[src/rtl/handshake_pipeline.sv]
// D-stage valid/ready pipeline (bypass, forward-registered or skid slices) with occupancy count.
// Latency D cycles; backpressure: MODE 1 ready ripples combinationally, MODE 2 ready is registered per stage.
module handshake_pipeline #(
  parameter int W    = 32,
  parameter int D    = 2,
  parameter int MODE = 2,
  localparam int CW  = (D < 1) ? 1 : $clog2(2 * D + 1)
) (
  input  logic          clk,
  input  logic          rst_n,
  input  logic          s_valid,
  output logic          s_ready,
  input  logic [W-1:0]  s_data,
  output logic          m_valid,
  input  logic          m_ready,
  output logic [W-1:0]  m_data,
  output logic [CW-1:0] occupancy
);

  typedef enum logic [1:0] {S_EMPTY, S_BUSY, S_FULL} state_t;

  generate
    if (D == 0 || MODE == 0) begin : g_bypass
      logic unused_clk_rst;
      assign unused_clk_rst = clk ^ rst_n;
      assign s_ready   = m_ready;
      assign m_valid   = s_valid;
      assign m_data    = s_data;
      assign occupancy = '0;
    end else begin : g_pipe
      logic [D-1:0]  vld_q;
      logic [W-1:0]  dat_q [D];
      logic [D-1:0]  in_vld;
      logic [D-1:0]  in_rdy;
      logic [D-1:0]  out_rdy;
      logic [D-1:0]  in_hs;
      logic [D-1:0]  out_hs;
      logic [W-1:0]  in_dat [D];
      logic [CW-1:0] occ_q;
      logic [CW-1:0] occ_d;
      logic          s_hs;
      logic          m_hs;

      for (genvar i = 0; i < D; i++) begin : g_link
        if (i == 0) begin : g_head
          assign in_vld[i] = s_valid;
          assign in_dat[i] = s_data;
        end else begin : g_mid
          assign in_vld[i] = vld_q[i-1];
          assign in_dat[i] = dat_q[i-1];
        end
        if (i == D - 1) begin : g_tail
          assign out_rdy[i] = m_ready;
        end else begin : g_next
          assign out_rdy[i] = in_rdy[i+1];
        end
      end

      assign in_hs  = in_vld & in_rdy;
      assign out_hs = vld_q & out_rdy;

      assign s_ready   = in_rdy[0];
      assign m_valid   = vld_q[D-1];
      assign m_data    = dat_q[D-1];
      assign occupancy = occ_q;

      assign s_hs = s_valid & s_ready;
      assign m_hs = m_valid & m_ready;

      always_comb begin
        occ_d = occ_q;
        if (s_hs && !m_hs) begin
          occ_d = occ_q + CW'(1);
        end else if (!s_hs && m_hs) begin
          occ_d = occ_q - CW'(1);
        end
      end

      always_ff @(posedge clk or negedge rst_n) begin
        if (!rst_n) begin
          occ_q <= '0;
        end else begin
          occ_q <= occ_d;
        end
      end

      if (MODE == 1) begin : g_fwd
        // Ready ripples back from m_ready through every stage that is holding a beat.
        always_comb begin : p_ready_chain
          logic r;
          in_rdy = '0;
          r      = m_ready;
          for (int i = D - 1; i >= 0; i--) begin
            r         = ~vld_q[i] | r;
            in_rdy[i] = r;
          end
        end

        always_ff @(posedge clk or negedge rst_n) begin
          if (!rst_n) begin
            vld_q <= '0;
            for (int i = 0; i < D; i++) begin
              dat_q[i] <= '0;
            end
          end else begin
            for (int i = 0; i < D; i++) begin
              if (in_hs[i]) begin
                dat_q[i] <= in_dat[i];
                vld_q[i] <= 1'b1;
              end else if (out_hs[i]) begin
                vld_q[i] <= 1'b0;
              end
            end
          end
        end
      end else begin : g_skid
        state_t       st_q   [D];
        logic [W-1:0] skid_q [D];
        logic [D-1:0] rdy_q;

        assign in_rdy = rdy_q;

        // rdy_q tracks "next state is not FULL", so it is low through reset and rises one edge later.
        always_ff @(posedge clk or negedge rst_n) begin
          if (!rst_n) begin
            vld_q <= '0;
            rdy_q <= '0;
            for (int i = 0; i < D; i++) begin
              st_q[i]   <= S_EMPTY;
              dat_q[i]  <= '0;
              skid_q[i] <= '0;
            end
          end else begin
            for (int i = 0; i < D; i++) begin
              case (st_q[i])
                S_EMPTY: begin
                  rdy_q[i] <= 1'b1;
                  if (in_hs[i]) begin
                    st_q[i]  <= S_BUSY;
                    dat_q[i] <= in_dat[i];
                    vld_q[i] <= 1'b1;
                  end
                end
                S_BUSY: begin
                  if (in_hs[i] && out_hs[i]) begin
                    dat_q[i] <= in_dat[i];
                  end else if (in_hs[i]) begin
                    st_q[i]   <= S_FULL;
                    skid_q[i] <= in_dat[i];
                    rdy_q[i]  <= 1'b0;
                  end else if (out_hs[i]) begin
                    st_q[i]  <= S_EMPTY;
                    vld_q[i] <= 1'b0;
                  end
                end
                S_FULL: begin
                  if (out_hs[i]) begin
                    st_q[i]  <= S_BUSY;
                    dat_q[i] <= skid_q[i];
                    rdy_q[i] <= 1'b1;
                  end
                end
                default: begin
                  st_q[i]  <= S_EMPTY;
                  vld_q[i] <= 1'b0;
                  rdy_q[i] <= 1'b1;
                end
              endcase
            end
          end
        end
      end
    end
  endgenerate

endmodule

[config.mk]
export PLATFORM = asap7
export DESIGN_NAME = handshake_pipeline
export DESIGN_NICKNAME = d
export VERILOG_FILES = /design/src/rtl/handshake_pipeline.sv
export SDC_FILE = /design/constraint.sdc
export NUM_CORES = 1
export LEC_CHECK = 0
export ABC_AREA = 1
export BUFFER_PORTS_ARGS = -buffer_cell BUFx2_ASAP7_75t_R
export CAP_MARGIN = 20
export CORE_AREA = 1 1 17.5 17.7
export CORNER = TC
export CTS_CLUSTER_SIZE = 12
export DETAILED_ROUTE_END_ITERATION = 10
export DIE_AREA = 0 0 18.5 18.7
export GPL_TIMING_DRIVEN = 0
export PLACE_DENSITY_LB_ADDON = 0.25
export SYNTH_ARGS = -nofsm -noshare
export SYNTH_HDL_FRONTEND = slang
export SYNTH_SLANG_ARGS = --single-unit
[constraint.sdc]
# times in ps, capacitances in fF
create_clock -name clk -period 278 [get_ports clk]
set_input_delay 55.6 -clock clk [delete_from_list [all_inputs] [get_ports clk]]
set_output_delay 55.6 -clock clk [all_outputs]
set_load 1 [all_outputs]
* After elaboration in Yosys (flattened, before gate mapping) *
Cells that the tools add are included.

operators by class
  $mul = 0
  $add $sub $neg = 2
  shift-type cells = 0
  bitwise logic cells = 8
  reductions and logical operators = 21
  eq/ne operators = 20
  magnitude comparators = 0
  divide/modulo/power cells = 0
  muxes and demuxes = 40

operators with widths
  kind                                                                    number
  32-bit 2-to-1 mux                                                       6
  32-bit case mux with 3 select lines                                     2
  2-bit != test (second input constant)                                   14
  2-bit 2-to-1 mux                                                        10
  4-bit AND reduction                                                     4
  1-bit 2-to-1 mux                                                        14
  2-bit case mux with 3 select lines                                      2
  3-bit AND reduction                                                     4
  5-bit AND reduction                                                     2
  3-bit 2-to-1 mux                                                        2
  3-bit != test (second input constant)                                   2
  1-bit case mux with 3 select lines                                      2
  3-bit nonzero test                                                      2
  2-bit bitwise AND                                                       2
  2-bit by 1-bit equality test with 1-bit output (second input constant)  2
  2-bit equality test (second input constant)                             2
  1-bit logical AND                                                       4
  2-bit logical NOT                                                       2
  1-bit inverter                                                          4
  1-bit case mux with 2 select lines                                      2
  3-bit by 1-bit adder with 3-bit output (second input constant)          1
  3-bit by 1-bit subtractor with 3-bit output (second input constant)     1
  1-bit bitwise AND                                                       2
  1-bit logical NOT                                                       2
  2-bit nonzero test                                                      1

storage, ports and cells
  latch bits = 0
  bits in registers = 139
  word-level logic and storage cells = 102
  memory bits (read-only) = 0
  RAM bits = 0
  memories kept = 0

* Longest topological paths before layout *
Gate-level depths: netlist of the first run.

  depth after elaboration = 5
  gate-level depth with buffers = 10

* Worst setup path before layout of the first run *
No wires, ideal clock.

  path type = register to register
  from = register g_pipe.g_skid.rdy_q[0]
  to = register g_pipe.occ_q[2], in the netlist occupancy[2]
  stages on the path, launching flop included = 10
  path buffers = 0
  path slack = 5.1 ps
  setup time = 18.9 ps
  arrival = 254.1 ps
  data required time = 259.1 ps
  cells stage by stage = DFFASRHQNx1 NOR2x1 NAND2x1 INVx1 FAx1 INVx1 AOI21x1 INVx1 NAND2x1 XOR2x2

on the way
  cells in the longest elaborated chain, start to end = 4

ends and longest elaborated chain
  what                                 RTL line  source
  from (decl)                          119       logic [D-1:0] rdy_q;
  from (signal assigned)               127       rdy_q <= '0;
  from (signal, indexed assignment)    137       rdy_q[i] <= 1'b1;
  from (signal, indexed assignment)    150       rdy_q[i] <= 1'b0;
  1-bit bitwise AND (*)                67        assign s_hs = s_valid & s_ready;
  1-bit logical NOT                    74        end else if (!s_hs && m_hs) begin
  1-bit logical AND                    74
  2-bit nonzero test (no source line)  --
  to (signal assigned)                 81        occ_q <= '0;
  to (signal assigned)                 83        occ_q <= occ_d;
  to (decl)                            39        logic [CW-1:0] occ_q;

Every way passes the cells marked *; elsewhere a longest branch is shown, timed or not.
A chain may end at the register's enable or synchronous reset.

* Worst setup path after layout of the first run *
  from = register g_pipe.vld_q[1]
  to = register g_pipe.g_skid.skid_q[19] in the netlist's numbering

on the way
  cells in the longest elaborated chain, start to end = 4

ends and longest elaborated chain
  what                                  RTL line  source
  from (decl)                           31        logic [D-1:0] vld_q;
  from (signal assigned)                126       vld_q <= '0;
  from (signal, indexed assignment)     141       vld_q[i] <= 1'b1;
  from (signal, indexed assignment)     153       vld_q[i] <= 1'b0;
  2-bit bitwise AND                     60        assign out_hs = vld_q & out_rdy;
  1-bit logical AND                     145       if (in_hs[i] && out_hs[i]) begin
  1-bit inverter (no source line)       --
  3-bit AND reduction (no source line)  --
  to (signal, indexed assignment)       149       skid_q[i] <= in_dat[i];
  to (decl)                             118       logic [W-1:0] skid_q [D];

No other way between the ends.

==> results.yml, run 1 <==
synth:
  synth.distinct_cells: 27
  asyncSetResetFlopFracSynth: 1.00
  synthesis.instances: 814
  seq_area_frac_synth: 0.431
  yosysWarningCount: 1
  synth.avg_cell_area_um2: 0.150
  post_synth_instance_area_um2: 122
  postSynthRegisterBits: 139
  yosys_most_used_dff: "DFFASRHQNx1_ASAP7_75t_R"
setup_path:
  crit_path_cell_trace: "BUFx3 > NOR2x2 > NOR2x2 > NAND2x2 > BUFx12f > BUFx3 > OA21x2"
  setup.worst_path.end_class: "flop"
  worst_path_dominant_cell_family: "buffers and inverters"
  crit_arrival_ps: 331
  slowest_delay_ps: 73
  setup.worst_path.start_class: "flop"
  cp.required_ps: 341
  worstPathBufferInverterCount: 3
  worstPathMaxFanout: 10
  setup.worst_path.class: "reg2reg"
  critPathSlowestCell: "DFFASRHQNx1_ASAP7_75t_R"
final_layout:
  fillerInstances: 1442
  area_delta_synth_final_pct: 19.9
  drive_above_1_share: 0.296
  antennaDiodeCount: 0
  final_nets: 1123
  register_area_um2: 52.7
  multi_input_area_um2: 56.4
  finalInstanceArea_um2: 147
grt:
  grt_usage: 0.0746
  grt_first_pass_wirelength_mm: 3.37
  grt_pass1_vias: 6826
  pin_count_of_the_biggest_net_entering_global_routing: 59
  residual_overflow_from_global_routing: 0
floorplan:
  dieWidth_um: 18.5
  core-area_um2: 271
  die-area_um2: 346
  top_level_ports: 73
  chipHeight_um: 18.7
  num_rows: 61
  start_util: 0.451
drt:
  m3_wire_length_um: 971
  wl_mm: 2.00
  drtIter0Drc: 111
  avgRoutedWirePerCell_um: 1.64
  drt_first_pass_iters: 3
  m2_length_um: 855
  drc_errors: 0
  antenna_violating_nets_post_route: 0
  routed-via-count: 7422
  detail_route.vias_per_cell: 6.08
  route.m4.wl_um: 119
flow_run:
  maxCapViolCount: 0
placement:
  dp.final_hpwl_mm: 1.56
  port_buffers: 72
  placedInstanceArea_um2: 138
  place.gp.congestion: 0.546
timing:
  final_cycle_share: 0.965
  period_needed_ps: 268
  final_setup_violating_endpoints: 0
  whs_ps: 6.74
  max_clock_freq_ghz: 3.73
  max-slew-margin-rel: 0.578
  worst_max_slew_pin_slew_ps: 135
  clock-skew-final_ps: 5.41
  finalMaxSlewViolations: 0
  finalHoldViolCount: 0
  totalNegativeSetupSlack_ps: 0
clocking:
  htreeDepth: 4
  clock_path_buffers: 2
  clock-root-buffer: "BUFx4_ASAP7_75t_R"
  cts_sinks: 139
  cts-buffers-inserted: 17
  clock_tree_from_tritoncts: "done"
  clock_pin_slew_worst_setup_and_hold_paths_ps: 16
  clkLatencyLatePin_ps: 84
run_status:
  outcome: "completed"
power_and_ir_drop:
  power_per_unit_of_standard_cell_area_mw_per_mm2: 26200
  vdd.ir_drop.worst_uv: 8080
  power.static_leakage_nw: 104
min_path:
  min_path_type: "in2async"
## registers in the layout, summed over array words and instances (netlist names)
register,flops
g_pipe.g_skid.rdy_q,2
g_pipe.dat_q,32
m_data,32
g_pipe.g_skid.skid_q,64
occupancy,3
g_pipe.g_skid.st_q,4
g_pipe.vld_q,2
## worst reg2reg max path: cells and delay by family, from the launching register on
family,cells,stage delay [ps]
buf+inv,3,89
flops,1,73
simple gates,3,61
compound gates,1,26
## final timing paths
check                                                startpoint                                    to  slack (ps)  depth (start not counted)
setup / recovery                    g_pipe.vld_q[1]$_DFFE_PN0P_  g_pipe.g_skid.skid_q[19]$_DFFE_PN0P_          10                          7
hold / removal                                            rst_n  g_pipe.g_skid.skid_q[61]$_DFFE_PN0P_           7                          2
setup reg to reg                    g_pipe.vld_q[1]$_DFFE_PN0P_  g_pipe.g_skid.skid_q[19]$_DFFE_PN0P_          10                          7
hold reg to reg            g_pipe.g_skid.skid_q[32]$_DFFE_PN0P_  g_pipe.g_skid.skid_q[32]$_DFFE_PN0P_          59                          1
max in group asynchronous                                 rst_n  g_pipe.g_skid.skid_q[15]$_DFFE_PN0P_         155                          3
min in group clk                                      s_data[5]  g_pipe.g_skid.skid_q[37]$_DFFE_PN0P_          11                          4
## cell usage in the layout, fill, tap and decap left out, types with 2 or more instances in the layout
master	count
OA21x2_ASAP7_75t_R	34
AOI22x1_ASAP7_75t_R	2
NAND2x1_ASAP7_75t_R	140
AND2x2_ASAP7_75t_R	3
NAND2x2_ASAP7_75t_R	7
AO21x1_ASAP7_75t_R	7
BUFx3_ASAP7_75t_R	24
BUFx2_ASAP7_75t_R	148
XOR2x2_ASAP7_75t_R	2
BUFx6f_ASAP7_75t_R	13
BUFx4f_ASAP7_75t_R	5
INVx2_ASAP7_75t_R	3
AOI211x1_ASAP7_75t_R	32
INVx1_ASAP7_75t_R	76
AOI21x1_ASAP7_75t_R	99
OAI21x1_ASAP7_75t_R	100
NOR2x2_ASAP7_75t_R	36
BUFx12f_ASAP7_75t_R	10
DFFASRHQNx1_ASAP7_75t_R	139
TIEHIx1_ASAP7_75t_R	139
INVx4_ASAP7_75t_R	5
INVx3_ASAP7_75t_R	6
BUFx10_ASAP7_75t_R	19
NOR2x1_ASAP7_75t_R	38
INVx6_ASAP7_75t_R	2
BUFx4_ASAP7_75t_R	2
## timing repair
item | CTS | global route
setup buffers | 1 | 7
pin swaps | 0 | 5
endpoints found under the setup margin | 1 | 32
hold endpoints to repair | 78 | 0
hold buffers | 33 | 0
resized for setup | 3 | 2
## power by group
part           switching, mW  internal [mW]
Combinational           1.17          0.866
Clock                  0.254          0.319
Sequential             0.187           1.05
Total                   1.61           2.23
## cells in the mapped netlist (5+ instances only)
cell / count / area [um^2]
NOR2x1_ASAP7_75t_R: 40 / 3.50
NAND2x1_ASAP7_75t_R: 141 / 12.3
BUFx3_ASAP7_75t_R: 17 / 1.49
AO21x1_ASAP7_75t_R: 7 / 0.612
OAI21x1_ASAP7_75t_R: 100 / 11.7
OA21x2_ASAP7_75t_R: 34 / 3.47
NOR2x2_ASAP7_75t_R: 34 / 4.96
BUFx6f_ASAP7_75t_R: 11 / 1.60
AOI211x1_ASAP7_75t_R: 32 / 5.60
NAND2x2_ASAP7_75t_R: 6 / 0.875
INVx1_ASAP7_75t_R: 77 / 3.37
BUFx4f_ASAP7_75t_R: 5 / 0.583
AOI21x1_ASAP7_75t_R: 99 / 11.5
DFFASRHQNx1_ASAP7_75t_R: 139 / 52.7
BUFx2_ASAP7_75t_R: 44 / 3.21
BUFx12f_ASAP7_75t_R: 10 / 2.62
## kinds of logic (layout without fill, tap and decap cells)
| kind of cell | count (synthesis) | in the layout | synth area share |
|---|---|---|---|
| xor gates and xnor gates | 2 | 2 | 0.00262 |
| DFF | 139 | 139 | 0.431 |
| and+or+nand+nor | 226 | 226 | 0.183 |
| AOI/OAI and AO/OA | 275 | 275 | 0.273 |
| adders and majority gates | 1 | 1 | 0.00167 |
| other | 1 | 139 | 0.000358 |
| buffers and inverters | 170 | 317 | 0.109 |
## per-stage QoR
step           total power, mW  utilization  cells  setup WS (ps)
3_3_place_gp              3.25        0.505   1146          -36.3
4_1_cts                   3.85        0.538   1214          0.431
6_report                  3.84        0.540   1221           9.85
2_1_floorplan             2.99            -    952           5.05
5_1_grt                   4.02        0.540   1221        -0.0114
3_5_place_dp              3.27        0.508   1148          -24.4
## final cells by class
cell class	instances	share of cell area
timing repair buffer	115	0.0632
clock buffer	21	0.0277
buffer	87	0.0650
sequential	139	0.359
multi-input combinational	504	0.385
clock inverter	11	0.00826
tap	122	0.0243
tie	139	0.0415
inverter	83	0.0261
## routing by layer
layer	track usage	share of wire
M6	0	0
M3	0.139	0.49
M5	0.0217	0.027
M2	0.190	0.43
M7	0	0
M4	0.0182	0.060
No activity file was read; power rests on OpenSTA's default activity.
==> run 2: changes to the inputs <==
--- a/config.mk
+++ b/config.mk
@@ -10,11 +10,12 @@
 export CAP_MARGIN = 20
 export CORE_AREA = 1 1 17.5 17.7
 export CORNER = TC
+export CTS_CLUSTER_DIAMETER = 30
 export CTS_CLUSTER_SIZE = 12
 export DETAILED_ROUTE_END_ITERATION = 10
 export DIE_AREA = 0 0 18.5 18.7
 export GPL_TIMING_DRIVEN = 0
-export PLACE_DENSITY_LB_ADDON = 0.25
+export PLACE_DENSITY_LB_ADDON = 0.12
 export SYNTH_ARGS = -nofsm -noshare
 export SYNTH_HDL_FRONTEND = slang
 export SYNTH_SLANG_ARGS = --single-unit
==> run 2 against run 1 <==
Clock power up 2%. Sequential power about the same. Global-route usage up 0.21 points. Cell count up 0.25%. Power up 0.51%. Highest routed layer unchanged.
==> results.yml, run 2 (synthesis gave the netlist of run 1 again) <==
run_status:
  outcome: "completed"
timing:
  totalNegativeSetupSlack_ps: 0
  setup_slack_ps: 8.22
  clock-skew-final_ps: 9.25
  max-slew-margin-rel: 0.606
  period_needed_ps: 270
  max_clock_freq_ghz: 3.71
  worst_max_slew_pin_slew_ps: 126
  finalMaxSlewViolations: 0
  grt_setup_unrepaired: "yes"
  final_setup_violating_endpoints: 0
  final_cycle_share: 0.970
  whs_ps: 4.36
  finalHoldViolCount: 0
drt:
  drt_first_pass_iters: 3
  m2_length_um: 881
  drtIter0Drc: 72
  wl_mm: 2.04
  detail_route.vias_per_cell: 6.12
  antenna_violating_nets_post_route: 0
  route.m4.wl_um: 127
  avgRoutedWirePerCell_um: 1.66
  drc_errors: 0
  routed-via-count: 7495
  m3_wire_length_um: 977
floorplan:
  core-area_um2: 271
  start_util: 0.451
  top_level_ports: 73
  dieWidth_um: 18.5
  num_rows: 61
  die-area_um2: 346
  chipHeight_um: 18.7
power_and_ir_drop:
  p_int_mw: 2.28
  vdd.ir_drop.worst_uv: 9400
  power.switching_fraction: 0.411
  clockPowerShare: 0.151
  power.switching_mw: 1.59
  power_per_unit_of_standard_cell_area_mw_per_mm2: 26300
  fin_total_pwr_mw: 3.86
  pwr-share-comb: 0.530
  power.static_leakage_nw: 104
  pwr-share-seq: 0.319
final_layout:
  area_delta_synth_final_pct: 20.2
  commonest_cells_after_routing_fill_and_taps_aside: "BUFx2_ASAP7_75t_R (151), NAND2x1_ASAP7_75t_R (140), DFFASRHQNx1_ASAP7_75t_R (139), TIEHIx1_ASAP7_75t_R (139), OAI21x1_ASAP7_75t_R (100)"
  flip_flop_count_of_the_largest_register_after_layout: 64
  layout.cells.most_common: "BUFx2_ASAP7_75t_R"
  drive_above_1_share: 0.297
  antennaDiodeCount: 0
  final_core_util: 0.542
  final_nets: 1127
  regMostFlops: "g_pipe.g_skid.skid_q"
  layoutNonFillerInstCount: 1224
  fillerInstances: 1490
  finalInstanceArea_um2: 147
placement:
  dp_worst_setup_slack_ps: -20.8
  dp.final_hpwl_mm: 1.55
  place.gp.congestion: 0.545
  placedInstanceArea_um2: 138
  port_buffers: 72
  place.detailed.instances: 1148
setup_path:
  cp.required_ps: 341
  worstPathMaxFanout: 10
  setup.worst_path.end_class: "flop"
  reg2reg_setup_slack_ps: 8
  crit_arrival_ps: 332
  setup.worst_path.start_class: "flop"
  critPathSlowestCell: "DFFASRHQNx1_ASAP7_75t_R"
  setup.worst_path.class: "reg2reg"
  cpMostUsedCell: "NOR2x2_ASAP7_75t_R"
  slowest_delay_ps: 73
  worstPathBufferInverterCount: 2
  crit_path_cell_trace: "NOR2x2 > INVx5 > AOI22x1 > BUFx12f > AOI21x1 > NOR2x2"
  worst_path_dominant_cell_family: "flip-flops"
clocking:
  clkLatencyLatePin_ps: 88
  cts_sinks: 139
  htreeDepth: 4
  clock-root-buffer: "BUFx4_ASAP7_75t_R"
  clock_path_buffers: 2
  clock_pin_slew_worst_setup_and_hold_paths_ps: 15
  clock_tree_from_tritoncts: "done"
  cts-buffers-inserted: 17
min_path:
  min_path_type: "in2async"
grt:
  grt_usage: 0.0767
  pin_count_of_the_biggest_net_entering_global_routing: 49
  grt_pass1_vias: 6998
  residual_overflow_from_global_routing: 0
  grt_first_pass_wirelength_mm: 3.45
flow_run:
  maxCapViolCount: 0
run 2: cell types whose count changed in the layout (fill, tap and decap cells not counted), sizes merged:
cell	before	now
CKINVDC	1	0
INV	93	87
BUF	223	233
run 2: power by group through the flow:
stage          clock network (mW)  logic [mW]  registers (mW)
6_report                    0.583        2.05            1.23
5_1_grt                     0.612        2.18            1.25
4_1_cts                     0.593        2.04            1.24
3_5_place_dp                    0        2.02            1.25
3_3_place_gp                    0        2.00            1.25
2_1_floorplan                   0        1.75            1.24
run 2: worst paths after layout:
check | start | end | depth (start not counted)
worst max-delay path | g_pipe.g_skid.rdy_q[1]$_DFFE_PN0P_ | g_pipe.dat_q[42]$_DFFE_PN0P_ | 6
worst min-delay path | rst_n | g_pipe.g_skid.skid_q[62]$_DFFE_PN0P_ | 2
worst max register to register | g_pipe.g_skid.rdy_q[1]$_DFFE_PN0P_ | g_pipe.dat_q[42]$_DFFE_PN0P_ | 6
worst min register to register | g_pipe.g_skid.skid_q[32]$_DFFE_PN0P_ | g_pipe.g_skid.skid_q[32]$_DFFE_PN0P_ | 1
max in group asynchronous | rst_n | m_data[10]$_DFFE_PN0P_ | 3
min in group clk | s_data[0] | g_pipe.g_skid.skid_q[32]$_DFFE_PN0P_ | 4
run 2: cell type report:
type | instances | area, um^2 | share of cell area
multi-input cells | 504 | 56.4 | 0.384
flip-flops and latches | 139 | 52.7 | 0.358
repair buffers | 119 | 9.72 | 0.0662
plain buffers | 87 | 9.61 | 0.0654
tie cells | 139 | 6.08 | 0.0414
clock buffers | 27 | 4.83 | 0.0328
inverters | 83 | 3.81 | 0.0259
well taps | 122 | 3.56 | 0.0242
clock inverters | 4 | 0.306 | 0.00208
run 2: routing by layer:
layer | track usage | part of all wire
M7 | 0 | 0
M2 | 0.193 | 0.43
M4 | 0.0204 | 0.062
M6 | 0 | 0
M5 | 0.0209 | 0.025
M3 | 0.144 | 0.48
run 2: timing repair:
action,CTS,global route
resized for setup,3,4
endpoints found under the hold margin,68,0
setup endpoints to repair,1,45
setup buffers,2,10
pin swaps,0,5
hold buffers,33,0
==> run 3: changes to the inputs <==
--- a/config.mk
+++ b/config.mk
@@ -8,12 +8,12 @@
 export ABC_AREA = 1
 export BUFFER_PORTS_ARGS = -buffer_cell BUFx2_ASAP7_75t_R
 export CAP_MARGIN = 20
-export CORE_AREA = 1 1 17.5 17.7
+export CORE_AREA = 1 1 13.5 22.9
 export CORNER = TC
 export CTS_CLUSTER_DIAMETER = 30
 export CTS_CLUSTER_SIZE = 12
 export DETAILED_ROUTE_END_ITERATION = 10
-export DIE_AREA = 0 0 18.5 18.7
+export DIE_AREA = 0 0 14.5 23.9
 export GPL_TIMING_DRIVEN = 0
 export PLACE_DENSITY_LB_ADDON = 0.12
 export SYNTH_ARGS = -nofsm -noshare
==> run 3 against run 2 <==
Sequential share of layout area shrank 0.79 points. Critical path depth is 1 higher. Routed wire length grew 0.54%. Non-clock buffer count down 5. Power increased by 6.0%. Fmax rose by 1.1%. Flip-flop and latch count is the same.
==> results.yml, run 3 (synthesis gave the netlist of run 1 again) <==
floorplan:
  die-area_um2: 347
  core-area_um2: 269
  start_util: 0.454
  num_rows: 80
  top_level_ports: 73
  dieWidth_um: 14.5
  chipHeight_um: 23.9
final_layout:
  area_delta_synth_final_pct: 22.9
  layout.cells.most_common: "BUFx2_ASAP7_75t_R"
  commonest_cells_after_routing_fill_and_taps_aside: "BUFx2_ASAP7_75t_R (147), NAND2x1_ASAP7_75t_R (140), DFFASRHQNx1_ASAP7_75t_R (139), TIEHIx1_ASAP7_75t_R (139), OAI21x1_ASAP7_75t_R (100)"
  regMostFlops: "g_pipe.g_skid.skid_q"
  final_nets: 1122
  finalInstanceArea_um2: 150
  layoutNonFillerInstCount: 1258
  drive_above_1_share: 0.295
  flip_flop_count_of_the_largest_register_after_layout: 64
  antennaDiodeCount: 0
grt:
  pin_count_of_the_biggest_net_entering_global_routing: 57
  residual_overflow_from_global_routing: 0
  m2_usage: 0.163
  grt_pass1_vias: 7174
  grt_first_pass_wirelength_mm: 3.50
  grt_use_m4: 0.0251
  grt_usage: 0.0788
  grt_most_used_layer: "M3"
  grt_util_m3: 0.174
drt:
  drt_first_pass_iters: 3
  antenna_violating_nets_post_route: 0
  route.m4.wl_um: 101
  drtIter0Drc: 113
  drc_errors: 0
  m2_length_um: 759
  routed-via-count: 7232
  detail_route.vias_per_cell: 5.75
  wl_mm: 2.05
  avgRoutedWirePerCell_um: 1.63
  m3_wire_length_mm: 1.14
placement:
  dp.final_hpwl_mm: 1.63
  place.gp.congestion: 0.537
  port_buffers: 72
  placedInstanceArea_um2: 139
  place.detailed.instances: 1186
  dp_worst_setup_slack_ps: -24.3
setup_path:
  reg2reg_depth: 7
  timing.rr.end: "g_pipe.dat_q[61]$_DFFE_PN0P_"
  critPathSlowestCell: "DFFASRHQNx1_ASAP7_75t_R"
  crit_arrival_ps: 324
  setup.worst_path.end_class: "flop"
  reg2reg_setup_slack_ps: 11
  slowest_delay_ps: 69
  setup.worst_path.class: "reg2reg"
  cpMostUsedCell: "NOR2x2_ASAP7_75t_R"
  crit_path_cell_trace: "NOR2x2 > INVx5 > NAND2x1 > NAND2x2 > BUFx3 > AOI21x1 > NOR2x2"
  setup.worst_path.start_class: "flop"
  worstPathMaxFanout: 10
  source_of_the_worst_register_to_register_timing_path: "g_pipe.vld_q[0]$_DFFE_PN0P_"
  cp.required_ps: 335
power_and_ir_drop:
  power_per_unit_of_standard_cell_area_mw_per_mm2: 27200
  vdd.ir_drop.worst_uv: 6240
  fin_total_pwr_mw: 4.10
  power.static_leakage_nw: 109
clocking:
  clock_path_buffers: 2
  clock_pin_slew_worst_setup_and_hold_paths_ps: 12
  htreeDepth: 4
  cts-buffers-inserted: 17
  cts_sinks: 139
  clkLatencyLatePin_ps: 78
  clock_tree_from_tritoncts: "done"
  clock-root-buffer: "BUFx8_ASAP7_75t_R"
min_path:
  hold_path.startpoint: "s_data[14]"
  hold_path_depth: 3
  whs_endpoint: "g_pipe.g_skid.skid_q[46]$_DFFE_PN0P_"
  min_path_type: "in2reg"
timing:
  final_setup_violating_endpoints: 0
  finalMaxSlewViolations: 0
  grt_setup_unrepaired: "no"
  period_needed_ps: 267
  worst_max_slew_pin_slew_ps: 118
  finalHoldViolCount: 0
  final_cycle_share: 0.960
  setup_slack_ps: 11.1
  totalNegativeSetupSlack_ps: 0
  max-slew-margin-rel: 0.631
  max_clock_freq_ghz: 3.75
  clock-skew-final_ps: 5.96
run_status:
  outcome: "completed"
flow_run:
  maxCapViolCount: 0
==> run 3: cell count changes in the layout (fill, tap and decap cells not counted) <==
| cell | change |
|---|---|
| BUFx10_ASAP7_75t_R | -16 |
| BUFx16f_ASAP7_75t_R | +16 |
| BUFx8_ASAP7_75t_R | +6 |
| BUFx2_ASAP7_75t_R | -4 |
| BUFx3_ASAP7_75t_R | -3 |
| BUFx4f_ASAP7_75t_R | -3 |
| BUFx6f_ASAP7_75t_R | +3 |
| INVx3_ASAP7_75t_R | -2 |
| BUFx4_ASAP7_75t_R | -1 |
| INVx1_ASAP7_75t_R | -1 |
| INVx2_ASAP7_75t_R | +1 |
==> run 3: how the worst max path moves through the flow <==
stage / from / end
global route: g_pipe.g_skid.st_q[0]$_DFFE_PN0P_ / m_data[1]$_DFFE_PN0P_
finish: g_pipe.vld_q[0]$_DFFE_PN0P_ / g_pipe.dat_q[61]$_DFFE_PN0P_
detailed placement: s_valid / occupancy[2]$_DFFE_PN0P_
CTS: g_pipe.vld_q[1]$_DFFE_PN0P_ / g_pipe.g_skid.skid_q[16]$_DFFE_PN0P_
floorplan: g_pipe.g_skid.rdy_q[0]$_DFFE_PN0P_ / occupancy[2]$_DFFE_PN0P_
global placement: rst_n / m_data[6]$_DFFE_PN0P_
==> run 3: worst max-delay path: cells and delay by family (launching register included) <==
kind / cells / cell delay (ps)
compound gates: 1 / 20
buf+inv: 2 / 57
flops: 1 / 69
simple gates: 4 / 93
==> run 3: final cells by class <==
type                    count  area (um^2)
plain buffers              87         9.51
clock buffers              30         7.49
clock inverters             2        0.160
fillers                  1492          119
inverters                  83         3.82
multi-input cells         504         56.4
flip-flops and latches    139         52.7
well taps                 160         4.67
tie cells                 139         6.08
repair buffers            114         9.51
==> run 3: report_power, final <==
group | switching, mW | leakage, nW | internal [mW]
Combinational | 1.17 | 70.8 | 0.874
Clock | 0.257 | 11.6 | 0.558
Sequential | 0.184 | 26.1 | 1.05
Total | 1.61 | 109 | 2.48
==> run 3: per-stage QoR <==
stage | hold WS (ps) | utilization
2_1_floorplan | 34.4 | -
3_3_place_gp | 59.3 | 0.513
3_5_place_dp | 59.7 | 0.516
4_1_cts | 0.0631 | 0.552
5_1_grt | 0.324 | 0.558
6_report | 3.15 | 0.558
==> run 3: metal layers <==
metal | part of all wire | up-vias
M7 | 0 | -
M6 | 0 | 0
M5 | 0.021 | 0
M4 | 0.049 | 35
M3 | 0.56 | 183
M2 | 0.37 | 4021
M1 | - | 2993
==> run 3: timing repair <==
item / in CTS / in global routing
setup buffers: 1 / 9
hold buffers: 24 / 6
pin swaps: 0 / 5
gates resized for setup: 2 / 2
setup endpoints to repair: 1 / 36
endpoints found under the hold margin: 54 / 6
